==> config.mk <==
export PLATFORM = asap7
export DESIGN_NAME = duty_cycle_calc
export DESIGN_NICKNAME = d
export VERILOG_FILES = /design/src/rtl/duty_calc_pkg.sv /design/src/rtl/duty_cycle_calc_bin2bcd_seq.sv /design/src/rtl/duty_cycle_calc.sv
export SDC_FILE = /design/constraint.sdc
export NUM_CORES = 1
export LEC_CHECK = 0
export BUFFER_PORTS_ARGS = -buffer_cell BUFx2_ASAP7_75t_R
export CAP_MARGIN = 20
export CORE_UTILIZATION = 56
export CORNER = BC
export DETAILED_ROUTE_END_ITERATION = 6
export PLACE_DENSITY_LB_ADDON = 0.3
export SYNTH_ARGS = -nofsm -noshare
export SYNTH_HDL_FRONTEND = slang
export SYNTH_SLANG_ARGS = --single-unit
==> constraint.sdc <==
# times in ps, capacitances in fF
create_clock -name sys_clk -period 430 [get_ports sys_clk]
set_input_delay 21.5 -clock sys_clk [delete_from_list [all_inputs] [get_ports sys_clk]]
set_output_delay 21.5 -clock sys_clk [all_outputs]
set_load 1 [all_outputs]
==> src/rtl/duty_calc_pkg.sv <==
// Shared types and width helpers for the duty-cycle calculator.
// The BCD state only exists when DUTY_CALC_BCD_EN is defined.
package duty_calc_pkg;

    localparam int SCALE_PM    = 1000;
    // Headroom needed for high*1000 (1000 < 2**10).
    localparam int MUL_EXTRA_W = 10;

`ifdef DUTY_CALC_BCD_EN
    typedef enum logic [1:0] {
        ST_IDLE = 2'd0,
        ST_MUL  = 2'd1,
        ST_DIV  = 2'd2,
        ST_BCD  = 2'd3
    } state_e;
`else
    typedef enum logic [1:0] {
        ST_IDLE = 2'd0,
        ST_MUL  = 2'd1,
        ST_DIV  = 2'd2
    } state_e;
`endif

    function automatic int num_width(input int cnt_w);
        return cnt_w + MUL_EXTRA_W;
    endfunction

    function automatic int rem_width(input int cnt_w);
        return cnt_w + 2;
    endfunction

    // Double-dabble correction: add 3 to every BCD digit that is 5 or more.
    function automatic logic [15:0] bcd_add3(input logic [15:0] b);
        logic [15:0] r;
        r = b;
        for (int i = 0; i < 4; i++) begin
            if (b[4*i +: 4] >= 4'd5) r[4*i +: 4] = b[4*i +: 4] + 4'd3;
        end
        return r;
    endfunction

endpackage

==> src/rtl/duty_cycle_calc_bin2bcd_seq.sv <==
// Sequential double-dabble: BIN_W shift cycles after a start pulse.
// done_o flags the cycle whose closing edge produces the final digits on bcd_o.
module bin2bcd_seq
    import duty_calc_pkg::*;
#(
    parameter int BIN_W = 10
) (
    input  logic             sys_clk,
    input  logic             rst_n,
    input  logic             start_i,
    input  logic [BIN_W-1:0] bin_i,
    output logic             done_o,
    output logic [15:0]      bcd_o
);

    localparam int CW = $clog2(BIN_W + 1);

    logic [CW-1:0]    cnt_q, cnt_d;
    logic [BIN_W-1:0] bin_q, bin_d;
    logic [15:0]      bcd_q, bcd_d;
    logic [14:0]      adj;

    always_comb begin
        adj   = 15'(bcd_add3(bcd_q));
        cnt_d = cnt_q;
        bin_d = bin_q;
        bcd_d = bcd_q;
        if (start_i) begin
            cnt_d = CW'(BIN_W);
            bin_d = bin_i;
            bcd_d = '0;
        end else if (cnt_q != '0) begin
            cnt_d = cnt_q - 1'b1;
            bin_d = bin_q << 1;
            bcd_d = {adj, bin_q[BIN_W-1]};
        end
    end

    assign done_o = (cnt_q == CW'(1));
    assign bcd_o  = {adj, bin_q[BIN_W-1]};

    always_ff @(posedge sys_clk or negedge rst_n) begin
        if (!rst_n) cnt_q <= '0;
        else        cnt_q <= cnt_d;
    end

    always_ff @(posedge sys_clk) begin
        bin_q <= bin_d;
        bcd_q <= bcd_d;
    end

endmodule

==> src/rtl/duty_cycle_calc.sv <==
// Per-mille duty cycle high*1000/(high+low) via shift-add multiply and restoring divide.
// Define DUTY_CALC_BCD_EN to add the duty_bcd output and a sequential BCD conversion stage.
module duty_cycle_calc
    import duty_calc_pkg::*;
#(
    parameter int CNT_W = 32,
    parameter int SCALE = SCALE_PM,
    parameter int RES_W = 10
) (
    input  logic             sys_clk,
    input  logic             rst_n,
    input  logic [CNT_W-1:0] high_cnt,
    input  logic [CNT_W-1:0] low_cnt,
    input  logic             start,
    output logic             busy,
    output logic [RES_W-1:0] duty,
    output logic             duty_valid,
    output logic             err_zero,
    output logic             overrun
`ifdef DUTY_CALC_BCD_EN
    ,
    output logic [15:0]      duty_bcd
`endif
);

    localparam int NUM_W = num_width(CNT_W);
    localparam int REM_W = rem_width(CNT_W);
    localparam int DEN_W = CNT_W + 1;
    localparam int SH_W  = REM_W + 1;
    localparam int BIT_W = $clog2(NUM_W);

    state_e           state_q, state_d;
    logic [BIT_W-1:0] bit_q, bit_d;
    logic [CNT_W-1:0] high_q, high_d, low_q, low_d;
    logic [NUM_W-1:0] num_q, num_d, num_x, quo;
    logic [DEN_W-1:0] den_q, den_d;
    logic [REM_W-1:0] rem_q, rem_d;
    logic [SH_W-1:0]  rem_sh, diff;
    logic             q_bit;
    logic [RES_W-1:0] res_sat, duty_q, duty_d;
    logic             valid_q, valid_d, err_q, err_d, ovr_q, ovr_d;
`ifdef DUTY_CALC_BCD_EN
    logic [RES_W-1:0] res_q, res_d;
    logic [15:0]      bcd_q, bcd_d, bcd_val;
    logic             bcd_go, bcd_done;
`endif

    // One restoring-division step; the quotient bit shifts into the numerator register.
    always_comb begin
        num_x   = NUM_W'(high_q);
        rem_sh  = {rem_q, num_q[NUM_W-1]};
        diff    = rem_sh - SH_W'(den_q);
        q_bit   = ~diff[REM_W];
        quo     = {num_q[NUM_W-2:0], q_bit};
        res_sat = (quo > NUM_W'(SCALE)) ? RES_W'(SCALE) : quo[RES_W-1:0];
    end

    always_comb begin
        state_d = state_q;
        bit_d   = bit_q;
        high_d  = high_q;
        low_d   = low_q;
        num_d   = num_q;
        den_d   = den_q;
        rem_d   = rem_q;
        duty_d  = duty_q;
        valid_d = 1'b0;
        err_d   = err_q;
        ovr_d   = ovr_q;
`ifdef DUTY_CALC_BCD_EN
        res_d   = res_q;
        bcd_d   = bcd_q;
        bcd_go  = 1'b0;
`endif
        if (start && state_q != ST_IDLE) ovr_d = 1'b1;

        case (state_q)
            ST_IDLE: begin
                if (start) begin
                    high_d  = high_cnt;
                    low_d   = low_cnt;
                    ovr_d   = 1'b0;
                    state_d = ST_MUL;
                end
            end
            ST_MUL: begin
                num_d   = (num_x << 10) - (num_x << 4) - (num_x << 3);
                den_d   = DEN_W'(high_q) + DEN_W'(low_q);
                rem_d   = '0;
                bit_d   = BIT_W'(NUM_W - 1);
                state_d = ST_DIV;
            end
            ST_DIV: begin
                // A zero denominator is resolved on the first DIV cycle, before any bit is consumed.
                if (den_q == '0) begin
                    duty_d  = '0;
                    err_d   = 1'b1;
                    valid_d = 1'b1;
`ifdef DUTY_CALC_BCD_EN
                    bcd_d   = '0;
`endif
                    state_d = ST_IDLE;
                end else begin
                    num_d = quo;
                    rem_d = q_bit ? diff[REM_W-1:0] : rem_sh[REM_W-1:0];
                    bit_d = bit_q - 1'b1;
                    if (bit_q == '0) begin
`ifdef DUTY_CALC_BCD_EN
                        res_d   = res_sat;
                        bcd_go  = 1'b1;
                        state_d = ST_BCD;
`else
                        duty_d  = res_sat;
                        err_d   = 1'b0;
                        valid_d = 1'b1;
                        state_d = ST_IDLE;
`endif
                    end
                end
            end
`ifdef DUTY_CALC_BCD_EN
            ST_BCD: begin
                if (bcd_done) begin
                    duty_d  = res_q;
                    bcd_d   = bcd_val;
                    err_d   = 1'b0;
                    valid_d = 1'b1;
                    state_d = ST_IDLE;
                end
            end
`endif
            default: state_d = ST_IDLE;
        endcase
    end

    always_ff @(posedge sys_clk or negedge rst_n) begin
        if (!rst_n) begin
            state_q <= ST_IDLE;
            bit_q   <= '0;
            duty_q  <= '0;
            valid_q <= 1'b0;
            err_q   <= 1'b0;
            ovr_q   <= 1'b0;
`ifdef DUTY_CALC_BCD_EN
            bcd_q   <= '0;
`endif
        end else begin
            state_q <= state_d;
            bit_q   <= bit_d;
            duty_q  <= duty_d;
            valid_q <= valid_d;
            err_q   <= err_d;
            ovr_q   <= ovr_d;
`ifdef DUTY_CALC_BCD_EN
            bcd_q   <= bcd_d;
`endif
        end
    end

    always_ff @(posedge sys_clk) begin
        high_q <= high_d;
        low_q  <= low_d;
        num_q  <= num_d;
        den_q  <= den_d;
        rem_q  <= rem_d;
`ifdef DUTY_CALC_BCD_EN
        res_q  <= res_d;
`endif
    end

`ifdef DUTY_CALC_BCD_EN
    bin2bcd_seq #(.BIN_W(RES_W)) u_bcd (
        .sys_clk (sys_clk),
        .rst_n   (rst_n),
        .start_i (bcd_go),
        .bin_i   (res_sat),
        .done_o  (bcd_done),
        .bcd_o   (bcd_val)
    );
    assign duty_bcd = bcd_q;
`endif

    assign busy       = (state_q != ST_IDLE);
    assign duty       = duty_q;
    assign duty_valid = valid_q;
    assign err_zero   = err_q;
    assign overrun    = ovr_q;

endmodule

* Word-level counts from Yosys, hierarchy flattened
Cells that the tools add are included.
** Storage, ports and cells
- Input bits :: 67
- Output and inout port bits :: 14
- Word-level logic and storage cells :: 56
- Register bits :: 194
** Cells by class
- Mux-type cells :: 22
- $add $sub $neg :: 5
- $lt $le $gt $ge :: 1
- Equality and inequality tests :: 5
- Reduce and logical (&&, ||, !) cells :: 11
- Bitwise operators :: 1
** Operators with widths (count)
- 42-bit case mux with 2 select lines :: 1
- 34-bit two-way mux :: 2
- 34-bit case mux with 2 select lines :: 1
- 42-bit by 10-bit greater-than comparator with 1-bit output, second input constant :: 1
- 42-bit two-way mux :: 1
- 42-bit by 35-bit subtractor with 42-bit output :: 1
- 42-bit by 36-bit subtractor with 42-bit output :: 1
- 35-bit by 33-bit subtractor with 35-bit output :: 1
- 32-bit by 32-bit adder with 33-bit output :: 1
- 33-bit logical NOT :: 1
- 10-bit two-way mux :: 3
- 6-bit case mux with 2 select lines :: 1
- 1-bit two-way mux :: 8
- 2-bit AND reduction :: 4
- 6-bit logical NOT :: 1
- 2-bit two-way mux :: 3
- 6-bit two-way mux :: 1
- 2-bit case mux with 3 select lines :: 1
- 2-bit nonzero test :: 3
- 6-bit by 1-bit subtractor with 6-bit output, second input constant :: 1
- 2-bit != test, second input constant :: 2
- 3-bit != test, second input constant :: 1
- 2-bit by 1-bit equality test with 1-bit output, second input constant :: 1
- 2-bit equality test, second input constant :: 1
- other kinds (3) :: 3

* Depth between registers and ports, before layout
Gate-level depths: netlist of run 1.
- Depth in word-level cells :: 6
- Depth in mapped cells :: 15
- Gate-level depth less buffers :: 13

* Worst setup path after synthesis of run 1
OpenSTA, ideal clock, no wires.
- Path type :: register to register
- From :: register high_q[1]
- To :: register num_q[33]
- Path buffers :: 1
- Cell stages (with the launch flop) :: 15
- Setup time :: 14.4 ps
- Clock period less this slack :: 408.4 ps
- Arrival :: 394.0 ps
- Setup slack :: 21.6 ps
- Required time :: 415.6 ps
- Path through :: DFFHQNx1 -> BUFx2 -> INVx1 -> FAx1 -> XOR2x2 -> AND4x1 -> OA211x2 -> AOI211x1 -> OAI21x1 -> AO21x1 -> AO21x1 -> AO21x1 -> XNOR2x2 -> AO21x1 -> OAI21x1
** On the way
- Longest elaborated chain between the ends :: 3
** Ends and longest elaborated chain
- from (decl) :: RTL line duty_cycle_calc.sv:34 : logic [CNT_W-1:0] high_q, high_d, low_q, low_d;
- from (signal assigned) :: RTL line duty_cycle_calc.sv:161 : high_q <= high_d;
- 42-bit by 36-bit subtractor with 42-bit output :: RTL line duty_cycle_calc.sv:87 : num_d = (num_x << 10) - (num_x << 4) - (num_x << 3);
- 42-bit by 35-bit subtractor with 42-bit output * :: RTL line duty_cycle_calc.sv:87
- 42-bit case mux with 2 select lines * :: RTL line duty_cycle_calc.sv:77 : case (state_q)
- to (signal assigned) :: RTL line duty_cycle_calc.sv:163 : num_q <= num_d;
- to (decl) :: RTL line duty_cycle_calc.sv:35 : logic [NUM_W-1:0] num_q, num_d, num_x, quo;
Every way passes the cells marked *; elsewhere a longest branch is shown, timed or not.
A chain may end at the register's enable or synchronous reset.

* Worst setup path after layout of run 1
- From :: register den_q[0]
- To :: register duty_q[3], in the netlist duty[3]
** On the way
- Longest elaborated chain between the ends :: 6
- Elaborated cells on any way between the ends :: 9
- Those cells by class :: add/sub: 1; order compare: 1; mux: 3; bitwise: 1; reduce/logical: 3
** Ends and longest elaborated chain
- from (decl) :: RTL line duty_cycle_calc.sv:36 : logic [DEN_W-1:0] den_q, den_d;
- from (signal assigned) :: RTL line duty_cycle_calc.sv:164 : den_q <= den_d;
- 35-bit by 33-bit subtractor with 35-bit output :: RTL line duty_cycle_calc.sv:52 : diff = rem_sh - SH_W'(den_q);
- 1-bit inverter :: RTL line duty_cycle_calc.sv:53 : q_bit = ~diff[REM_W];
- 42-bit by 10-bit greater-than comparator with 1-bit output :: RTL line duty_cycle_calc.sv:55 : res_sat = (quo > NUM_W'(SCALE)) ? RES_W'(SCALE) : quo[RES_W-1:0];
- 10-bit two-way mux :: RTL line duty_cycle_calc.sv:55
- 10-bit two-way mux :: RTL line duty_cycle_calc.sv:107 : if (bit_q == '0) begin
- 10-bit two-way mux :: RTL line duty_cycle_calc.sv:95 : if (den_q == '0) begin
- to (signal assigned) :: RTL line duty_cycle_calc.sv:150 : duty_q <= duty_d;
- to (decl) :: RTL line duty_cycle_calc.sv:40 : logic [RES_W-1:0] res_sat, duty_q, duty_d;
Several ways; a longest one is shown, not always the timed one. The select of a mux whose other input is x is not followed.

==> reports/metrics.cfg, run 1 <==
[yosys]
synth_top_area_share = 0.2307
synth_top_area_cell = DFFHQNx1
synth_warnings = 1
async_flop_share = 0.1082
synth_area_leaders = DFFHQNx1 (23%), XNOR2x2 (8.7%), AO21x1 (6.5%)
ys_ff_latch = 194
syn_inst = 1699
netlist_area_sq_um = 218.7
avgSynthCellArea_sq_um = 0.1287
synth_ff_type = DFFHQNx1
synth-seq-area-share = 0.2671
synth.distinct_cells = 45

[route]
wl_per_cell_um = 2.146
route.vias.total = 16680
remaining_drc_errors = 0
vias_per_cell = 7.644
drtPass1Iterations = 4
drt-initial-drc-count = 419
ant_nets = 0
wl_mm = 4.682

[layout]
antenna_cells = 0
drive_gt1_frac = 0.5005
postLayoutCellArea_sq_um = 250.8
final_cell_count_no_fill = 2182
syn_to_final_growth_pct = 14.68
final_net_count = 2119
fill_cells = 1799

[worst_hold_path]
hold_start = high_cnt[19]
hold_class = input pin to flop
worstHoldEndpoint = high_q[19]$_DFFE_PP_
holdPathStages = 5

[floorplan]
num_io_pins = 81
initial_core_util = 0.5707
dieArea_sq_um = 473.5
fp.dieH_um = 21.76
core_sq_um = 383.2
rows = 72
die_width_um = 21.76

[timing]
hold_viol_final = 0
rsz0062_at_grt = no
post-route-period-util = 0.9589
worst_slew_pin_slew_ps = 168.3
max_slew_margin = 0.4741
clock_skew_ps = 5.562
max_freq_mhz = 2425
min_period_ps = 412.3
final-setup-viol-count = 0
slew_violations = 0
fin_setup_tns_ps = 0

[clock_tree]
cts_buffers = 17
postCtsResizedCells = 0
clock_latency_ps = 67
cts_setup_buffers = 0
cts_tree = done
cts.clk_slew.worst_paths_ps = 16
cts.path.max_buffers = 2
cts-root-buf = BUFx4
cts_max_level = 4
clock-sinks = 194
cts_hold_buf = 256

[critical_path]
startpoint_type = flop
rrSetupSlack_ps = 18
crit_chain = INVx1, AND2x2, FAx1, AO21x1, AO221x2, AO31x2, AOI221x1, OAI21x1, AO221x2, AND4x1, NOR3x2, BUFx6f, AOI22x1, AO21x1
critPathArrivalTime_ps = 462
r2r_end = duty[3]$_DFFE_PN0P_
crit_path_max_incr_delay_ps = 48
regToRegStartpoint = den_q[0]$_DFFE_PP_
crit_path_max_fanout = 13
critPathLaunch = den_q[0]$_DFFE_PP_
endpoint_kind = flop
cpMaxStageDelayCell = DFFHQNx1
worstPathRequired_ps = 480
path_class = flop to flop
reg2reg_depth = 14

[placement]
placed_cells = 1894
place_congestion = 0.5950
io_buffer_count = 80
post_dp_cell_area_sq_um = 226.7
dpl.hpwl_mm = 3.366

[run]
maxCapViolations = 0

[global_routing]
grt_pass1_wl_mm = 7.499
overflow = 0
grt_pass1_vias = 15430
grt_max_degree = 60
grtUsageTotal = 0.1191

[run_status]
status = complete, no violations

## worst max-delay path by stage
stage / endpoint / slack (ps) / cells past startpoint
after floorplan: num_q[33]$_DFFE_PP_ / 22 / 14
after global placement: duty[3]$_DFFE_PN0P_ / 35 / 14
after detailed placement: duty[3]$_DFFE_PN0P_ / 30 / 14
after CTS: duty[3]$_DFFE_PN0P_ / 25 / 14
after global routing: duty[3]$_DFFE_PN0P_ / 5 / 14
final: duty[3]$_DFFE_PN0P_ / 18 / 14
## synthesized netlist by cell type, types with 3 or more instances
library cell  instances
BUFx2                85
BUFx6f                3
OR3x1                40
BUFx4f                3
AOI221x1              5
OAI21x1              58
NAND3x1               4
AOI211x1              4
AO32x1               26
INVx1               146
DFFASRHQNx1          21
OAI22x1               5
AO211x2               3
AND3x1               39
OR4x1                12
AO221x1              14
XNOR2x2             119
AND5x1               11
OA21x2              103
AO22x1               22
NAND2x1              89
OA211x2              44
MAJx2                79
NOR2x1               81
FAx1                 27
OA22x2                9
OR2x2                60
AND2x2               80
DFFHQNx1            173
XOR2x2               82
OA31x2               19
AND4x1               29
AOI21x1              21
AOI22x1               7
AO21x1              163
## registers in the layout (all words and copies together) (netlist names), 2 cells and up
register and flops:
low_q 32, high_q 32, state_q 2, bit_q 6, den_q 33, num_q 42
rem_q 34, duty 10
## metrics by stage
stage	hold slack [ps]	utilization	worst slack (ps)
6_report	3.362	0.6545	17.69
5_1_grt	1.319	0.6545	5.422
3_5_place_dp	35.23	0.5916	29.58
2_1_floorplan	4.597	-	21.63
3_3_place_gp	34.34	0.5916	34.78
4_1_cts	0.2550	0.6545	25.07
## per-layer routing
layer | routed length [um] | track usage | part of all wire | up-vias
M2 | 1746 | 0.2671 | 0.37 | 9256
M4 | 346 | 0.01980 | 0.074 | 102
M5 | 117 | 0.02954 | 0.025 | 2
M6 | 0 | 0 | 0 | 2
M3 | 2462 | 0.2576 | 0.53 | 863
M7 | 9 | 0.002006 | 0.0019 | -
M1 | - | - | - | 6455
## layout by cell type (no fill, tap or decap), types with 26 or more instances in the layout
master and n:
AND2x2 80, AND3x1 38, AND4x1 29, AO21x1 163, AO32x1 26, BUFx2 339, BUFx3 39, DFFHQNx1 173
FAx1 27, INVx1 146, MAJx2 79, NAND2x1 88, NOR2x1 81, OA211x2 44, OA21x2 103, OAI21x1 58
OR2x2 60, OR3x1 40, XNOR2x2 119, XOR2x2 82
## worst max-delay path, delay by kind of cell, from the launching register on
kind	cells	cell delay (ps)
fa+ha+maj	1	21
compound gates	8	192
buf+inv	2	43
flops	1	48
simple gates	3	83
## final cells by class
cell class | count | area, sq um | share of cell area
multi-input combinational | 1265 | 146.9 | 0.5856
timing repair buffer | 379 | 28.49 | 0.1136
clock inverter | 12 | 1.852 | 0.007384
clock buffer | 20 | 3.587 | 0.01430
inverter | 147 | 6.459 | 0.02576
sequential | 194 | 58.41 | 0.2329
tap | 144 | 4.199 | 0.01675
tie | 21 | 0.9185 | 0.003663
## logic make-up after synthesis
family,count (synthesis),share of synthesized area
flops,194,0.2671
compound gates,510,0.2648
buf+inv,239,0.06188
simple gates,448,0.1860
other cells,1,0.0002000
xor+xnor,201,0.1474
fa+ha+maj,106,0.07261
Power of run 1 is not shown: default switching activity piles up to over one toggle a cycle in this logic, so the estimate is an artifact.
==> inputs of run 2 (changes only) <==
==> constraint.sdc (replaced) <==
# times in ps, capacitances in fF
create_clock -name sys_clk -period 390 [get_ports sys_clk]
set_input_delay 19.5 -clock sys_clk [delete_from_list [all_inputs] [get_ports sys_clk]]
set_output_delay 19.5 -clock sys_clk [all_outputs]
set_load 1 [all_outputs]
==> run 2 against run 1 <==
Register-to-register slack lost 7 ps; design area rose by 1.4%; core utilization increased by 0.92 points; worst setup slack worse by 6.9 ps; count of clock-buffer cells in the layout unchanged; critical path type unchanged; critical endpoint unchanged; largest cell class unchanged.
==> reports/metrics.cfg, run 2 (synthesized netlist as in run 1, its figures left out) <==
[route]
vias_per_cell = 7.568  ; -1.0%
route.vias.total = 16790  ; +0.64%
drtPass1Iterations = 4  ; unchanged
remaining_drc_errors = 0  ; unchanged
wl_per_cell_um = 2.111  ; -1.6%
wl_mm = 4.682  ; unchanged
ant_nets = 0  ; unchanged
drt-initial-drc-count = 342  ; -18%

[critical_path]
startpoint_type = flop
worstPathRequired_ps = 441  ; -39 ps
endpoint_kind = flop
crit_path_max_fanout = 14  ; +1
crit_chain = INVx1, AND2x2, FAx1, AO21x1, AO221x2, AO31x2, AOI221x1, OAI21x1, AO221x2, AND4x1, NOR3x2, BUFx6f, AOI22x1, AO21x1
path_class = flop to flop
crit_family = compound AO/OA/AOI/OAI gates
cpMaxStageDelayCell = DFFHQNx1
crit_path_max_incr_delay_ps = 41  ; -6 ps
cp_num_buf_inv = 2  ; unchanged
critPathArrivalTime_ps = 430  ; -32 ps

[floorplan]
fp.dieH_um = 21.76  ; unchanged
die_width_um = 21.76  ; unchanged
num_io_pins = 81  ; unchanged
initial_core_util = 0.5707  ; unchanged
core_sq_um = 383.2  ; unchanged
rows = 72  ; unchanged
dieArea_sq_um = 473.5  ; unchanged

[clock_tree]
cts_tree = done
cts_max_level = 4  ; unchanged
clock-sinks = 194  ; unchanged
cts_buffers = 17  ; unchanged
cts-root-buf = BUFx4
cts.clk_slew.worst_paths_ps = 19  ; +3 ps
cts.path.max_buffers = 2  ; unchanged
clock_latency_ps = 68  ; about the same
postCtsResizedCells = 0  ; unchanged

[global_routing]
grtUsagem4 = 0.01760  ; -0.002200
grt_use_m2 = 0.2723  ; +0.005212
use_m3 = 0.2596  ; +0.002001
grtUsageTotal = 0.1195  ; +0.0003737
grt_pass1_wl_mm = 7.516  ; +0.23%
top_usage_layer = M2
grt_max_degree = 41  ; -32%
grt_pass1_vias = 15460  ; +0.18%
overflow = 0  ; unchanged

[layout]
top_register = num_q
drive_gt1_frac = 0.5096  ; +0.009153
largest_reg_flops = 42  ; unchanged
layout_commonest_cell = BUFx2
final_net_count = 2155  ; +1.7%
reg.largest.list = num_q: 42 flops, rem_q: 34 flops, den_q: 33 flops
layout_common_cells = BUFx2 (347), DFFHQNx1 (173), AO21x1 (163)
fill_cells = 1846  ; +2.6%
syn_to_final_growth_pct = 16.30
antenna_cells = 0  ; unchanged

[timing]
post-route-period-util = 0.9722  ; +0.01337
min_period_ps = 379.2  ; -33.14 ps
worst_slew_pin_slew_ps = 98.76  ; -69.53 ps
slew_violations = 0  ; unchanged
fin_setup_tns_ps = 0  ; unchanged
clock_skew_ps = 5.854  ; +0.2925 ps
max_slew_margin = 0.6914  ; +0.2173
hold_viol_final = 0  ; unchanged
max_freq_mhz = 2637  ; +8.7%
rsz0062_at_grt = no
final-setup-viol-count = 0  ; unchanged

[worst_hold_path]
hold_class = input pin to asynchronous set/reset pin

[placement]
place_congestion = 0.6072  ; +2.1%
dpl.hpwl_mm = 3.350  ; -0.48%
io_buffer_count = 80  ; unchanged

[run]
maxCapViolations = 0  ; unchanged

[run_status]
status = complete, no violations

run 2: changes by cell type in the layout (fill, tap and decap cells not counted), sizes merged:
cell,before,now
CKINVDC,3,4
BUF,399,435
INV,156,155
run 2: worst reg2reg max path: cells and delay by family, from the launching register on:
family	cells	stage delay [ps]
AOI/OAI and AO/OA	8	180
and+or+nand+nor	3	81
DFF	1	41
buffers and inverters	2	39
adders and majority gates	1	21
run 2: cell type report:
class                           count  area (sq um)  share of cell area
Inverter                          147         6.474             0.02546
Multi-Input combinational cell   1265         146.9              0.5775
Clock buffer                       20         3.630             0.01428
Sequential cell                   194         58.41              0.2297
Tie cell                           21        0.9185            0.003612
Tap cell                          144         4.199             0.01651
Timing Repair Buffer              415         31.57              0.1241
Clock inverter                     12         2.260            0.008887
run 2: path summary, 6_finish.rpt:
path / startpoint / endpoint / slack (ps) / cells past startpoint
hold / removal: rst_n / duty[5]$_DFFE_PN0P_ / 6 / 5
setup / recovery: den_q[0]$_DFFE_PP_ / duty[3]$_DFFE_PN0P_ / 11 / 14
setup reg to reg: den_q[0]$_DFFE_PP_ / duty[3]$_DFFE_PN0P_ / 11 / 14
min in group sys_clk: low_cnt[0] / low_q[0]$_DFFE_PP_ / 12 / 6
hold reg to reg: num_q[31]$_DFFE_PP_ / num_q[32]$_DFFE_PP_ / 36 / 1
max in group asynchronous: rst_n / overrun$_DFF_PN0_ / 360 / 5
run 2: per-layer routing:
metal  share of wire  routed length (um)  up-vias
M1                 -                   -     6530
M2              0.38                1783     9262
M3              0.52                2445      888
M4             0.073                 344      106
M5             0.023                 108        0
M6                 0                   0        0
M7                 0                   0        -
run 2: repair_timing:
action                                 CTS  global route
setup endpoints to repair                0             1
setup buffers                            0             3
endpoints found under the hold margin   87             1
hold buffers                           264             1
run 2: stage by stage:
step | std cells | cell area (sq um) | utilization | hold slack (ps) | worst slack [ps]
floorplan | 1719 | 219.6 | - | 2.597 | -1.975
global placement | 1918 | 228.8 | 0.5972 | 32.92 | 20.24
detailed placement | 1918 | 228.8 | 0.5972 | 33.45 | 12.28
CTS | 2214 | 254.0 | 0.6628 | 1.432 | 4.962
global route | 2218 | 254.3 | 0.6637 | 5.165 | 3.331
finish | 2218 | 254.3 | 0.6637 | 6.323 | 10.83
Power of run 2 is left out for the same reason.
==> inputs of run 3 (changes only) <==
--- a/config.mk
+++ b/config.mk
@@ -11,6 +11,7 @@
 export CORNER = BC
 export DETAILED_ROUTE_END_ITERATION = 6
 export PLACE_DENSITY_LB_ADDON = 0.3
+export RECOVER_POWER = 50
 export SYNTH_ARGS = -nofsm -noshare
 export SYNTH_HDL_FRONTEND = slang
 export SYNTH_SLANG_ARGS = --single-unit
==> constraint.sdc (replaced) <==
# times in ps, capacitances in fF
create_clock -name sys_clk -period 320 [get_ports sys_clk]
set_input_delay 16 -clock sys_clk [delete_from_list [all_inputs] [get_ports sys_clk]]
set_output_delay 16 -clock sys_clk [all_outputs]
set_load 1 [all_outputs]
==> run 3 against run 2 <==
The flow now finishes with violations (setup timing); register-to-register slack got worse by 32 ps; critical path type unchanged; critical endpoint is now num_q[40]$_DFFE_PP_; largest cell class unchanged; core utilization increased by 5.0 points; clock skew decreased by 0.20 ps; design area increased by 7.5%; count of clock-buffer cells in the layout increased by 1; routed wire length increased by 8.7%; non-clock buffer count increased by 196.
==> reports/metrics.cfg, run 3 (synthesized netlist as in run 1, its figures left out) <==
[clock_tree]
cts_tree = done
cts-root-buf = BUFx4
clock-sinks = 194  ; unchanged
cts.path.max_buffers = 2  ; unchanged
cts.clk_slew.worst_paths_ps = 17  ; -2 ps
clock_latency_ps = 67  ; about the same
cts_max_level = 4  ; unchanged
cts_buffers = 17  ; unchanged

[timing]
rsz0062_at_grt = yes
max_slew_margin = 0.3502  ; -0.3411
setup_slack_ps = -21.49  ; -32.32 ps
post-route-period-util = 1.067  ; +0.09493
worst_slew_pin_slew_ps = 207.9  ; +109.2 ps
final-setup-viol-count = 65  ; +65
min_period_ps = 341.5  ; -37.68 ps
hold_viol_final = 0  ; unchanged
fin_hold_ws_ps = 4.767  ; -1.555 ps
slew_violations = 0  ; unchanged
clock_skew_ps = 5.653  ; -0.2014 ps
max_freq_mhz = 2928  ; +11%

[floorplan]
initial_core_util = 0.5707  ; unchanged
dieArea_sq_um = 473.5  ; unchanged
rows = 72  ; unchanged
core_sq_um = 383.2  ; unchanged
num_io_pins = 81  ; unchanged
fp.dieH_um = 21.76  ; unchanged
die_width_um = 21.76  ; unchanged

[layout]
top_register = num_q
layout_common_cells = BUFx2 (352), BUFx3 (231), DFFHQNx1 (170)
drive_gt1_frac = 0.5599  ; +0.05027
largest_reg_flops = 42  ; unchanged
reg.largest.list = num_q: 42 flops, rem_q: 34 flops, den_q: 33 flops
final_net_count = 2351  ; +9.1%
multi_input_area_sq_um = 147.2  ; +0.26%
postLayoutCellArea_sq_um = 273.3  ; +7.5%
regArea_sq_um = 58.45  ; about the same
final_cell_count_no_fill = 2414  ; +8.8%
fill_cells = 1719  ; -6.9%
syn_to_final_growth_pct = 24.98
layout_commonest_cell = BUFx2
antenna_cells = 0  ; unchanged

[placement]
dpl.hpwl_mm = 3.583  ; +6.9%
place_ws_ps = -25.02  ; -37.30 ps
placed_cells = 2085  ; +8.7%
io_buffer_count = 80  ; unchanged
post_dp_cell_area_sq_um = 244.8  ; +7.0%
place_congestion = 0.6167  ; +1.6%

[route]
vias_per_cell = 7.386  ; -2.4%
ant_nets = 0  ; unchanged
wl_m3_mm = 2.687  ; +9.9%
drt-initial-drc-count = 412  ; +20%
wl_mm = 5.087  ; +8.7%
wl_per_cell_um = 2.107  ; -0.17%
route.vias.total = 17830  ; +6.2%
wl_m2_mm = 1.867  ; +4.7%
remaining_drc_errors = 0  ; unchanged
drtPass1Iterations = 4  ; unchanged
wl_m4_um = 414  ; +20%

[run_status]
violations = setup timing
status = complete, but fails checks

[critical_path]
critPathArrivalTime_ps = 399  ; -31 ps
worstPathRequired_ps = 377  ; -64 ps
r2r_end = num_q[40]$_DFFE_PP_
crit_path_max_fanout = 3  ; -11
reg2reg_depth = 14  ; unchanged
startpoint_type = flop
path_class = flop to flop
regToRegStartpoint = high_q[1]$_DFFE_PP_
endpoint_kind = flop
rrSetupSlack_ps = -21  ; -32 ps

[global_routing]
grt_pass1_wl_mm = 7.982  ; +6.2%
grt_max_degree = 37  ; -9.8%
overflow = 0  ; unchanged
grt_pass1_vias = 16420  ; +6.2%
grtUsageTotal = 0.1277  ; +0.008162

[run]
maxCapViolations = 0  ; unchanged

[worst_hold_path]
hold_class = input pin to asynchronous set/reset pin

==> run 3: cell count changes in the layout (fill, tap and decap cells not counted), sizes merged <==
cell / change
BUF: +197
CKINVDC: -1
==> run 3: worst max-delay path, cell delays in order, from the launching register on <==
cell and delay (ps):
DFFHQNx1 48, INVx5 11, BUFx6f 14, FAx1 41, XOR2x2 29, BUFx3 15
OA211x2 25, OA21x2 19, OA21x2 18, OA31x2 16, OA211x2 22, OAI21x1 8
OA211x2 22, XNOR2x2 21, AO221x1 17
==> run 3: worst max path at each step <==
stage / from / endpoint / slack, ps
floorplan: high_q[11]$_DFFE_PP_ / num_q[40]$_DFFE_PP_ / -58
global placement: high_q[10]$_DFFE_PP_ / num_q[33]$_DFFE_PP_ / -20
detailed placement: high_q[10]$_DFFE_PP_ / num_q[33]$_DFFE_PP_ / -25
CTS: high_q[1]$_DFFE_PP_ / num_q[33]$_DFFE_PP_ / -22
global route: high_q[1]$_DFFE_PP_ / num_q[40]$_DFFE_PP_ / -29
finish: high_q[1]$_DFFE_PP_ / num_q[40]$_DFFE_PP_ / -21
==> run 3: per-stage QoR <==
stage	utilization	TNS [ps]
final	0.7132	-797.3
after global routing	0.7132	-1412
after detailed placement	0.6388	-962.1
after CTS	0.7097	-876.4
after global placement	0.6388	-733.9
after floorplan	-	-2183
==> run 3: area by class of cell <==
type                    count  area share
multi-input cells        1265      0.5388
flip-flops and latches    194      0.2139
repair buffers            611      0.1836
inverters                 147     0.02417
well taps                 144     0.01537
clock buffers              21     0.01435
clock inverters            11    0.006456
tie cells                  21    0.003361
==> run 3: routing by layer <==
metal / global-route usage / vias up / share of wire
M7: 0 / - / 0
M6: 0 / 0 / 0
M2: 0.2843 / 9766 / 0.37
M1: - / 6921 / -
M3: 0.2798 / 1029 / 0.53
M4: 0.02208 / 114 / 0.081
M5: 0.02937 / 0 / 0.023
==> run 3: timing repair <==
item                                    in CTS  in global routing
hold buffers                               264                  0
setup buffers                               16                 16
hold endpoints to repair                    86                  0
cloned                                       2                  1
endpoints found under the setup margin      65                 77
pin swaps                                   55                 44
gates resized for setup                     18                  7
Power of run 3 is left out for the same reason.
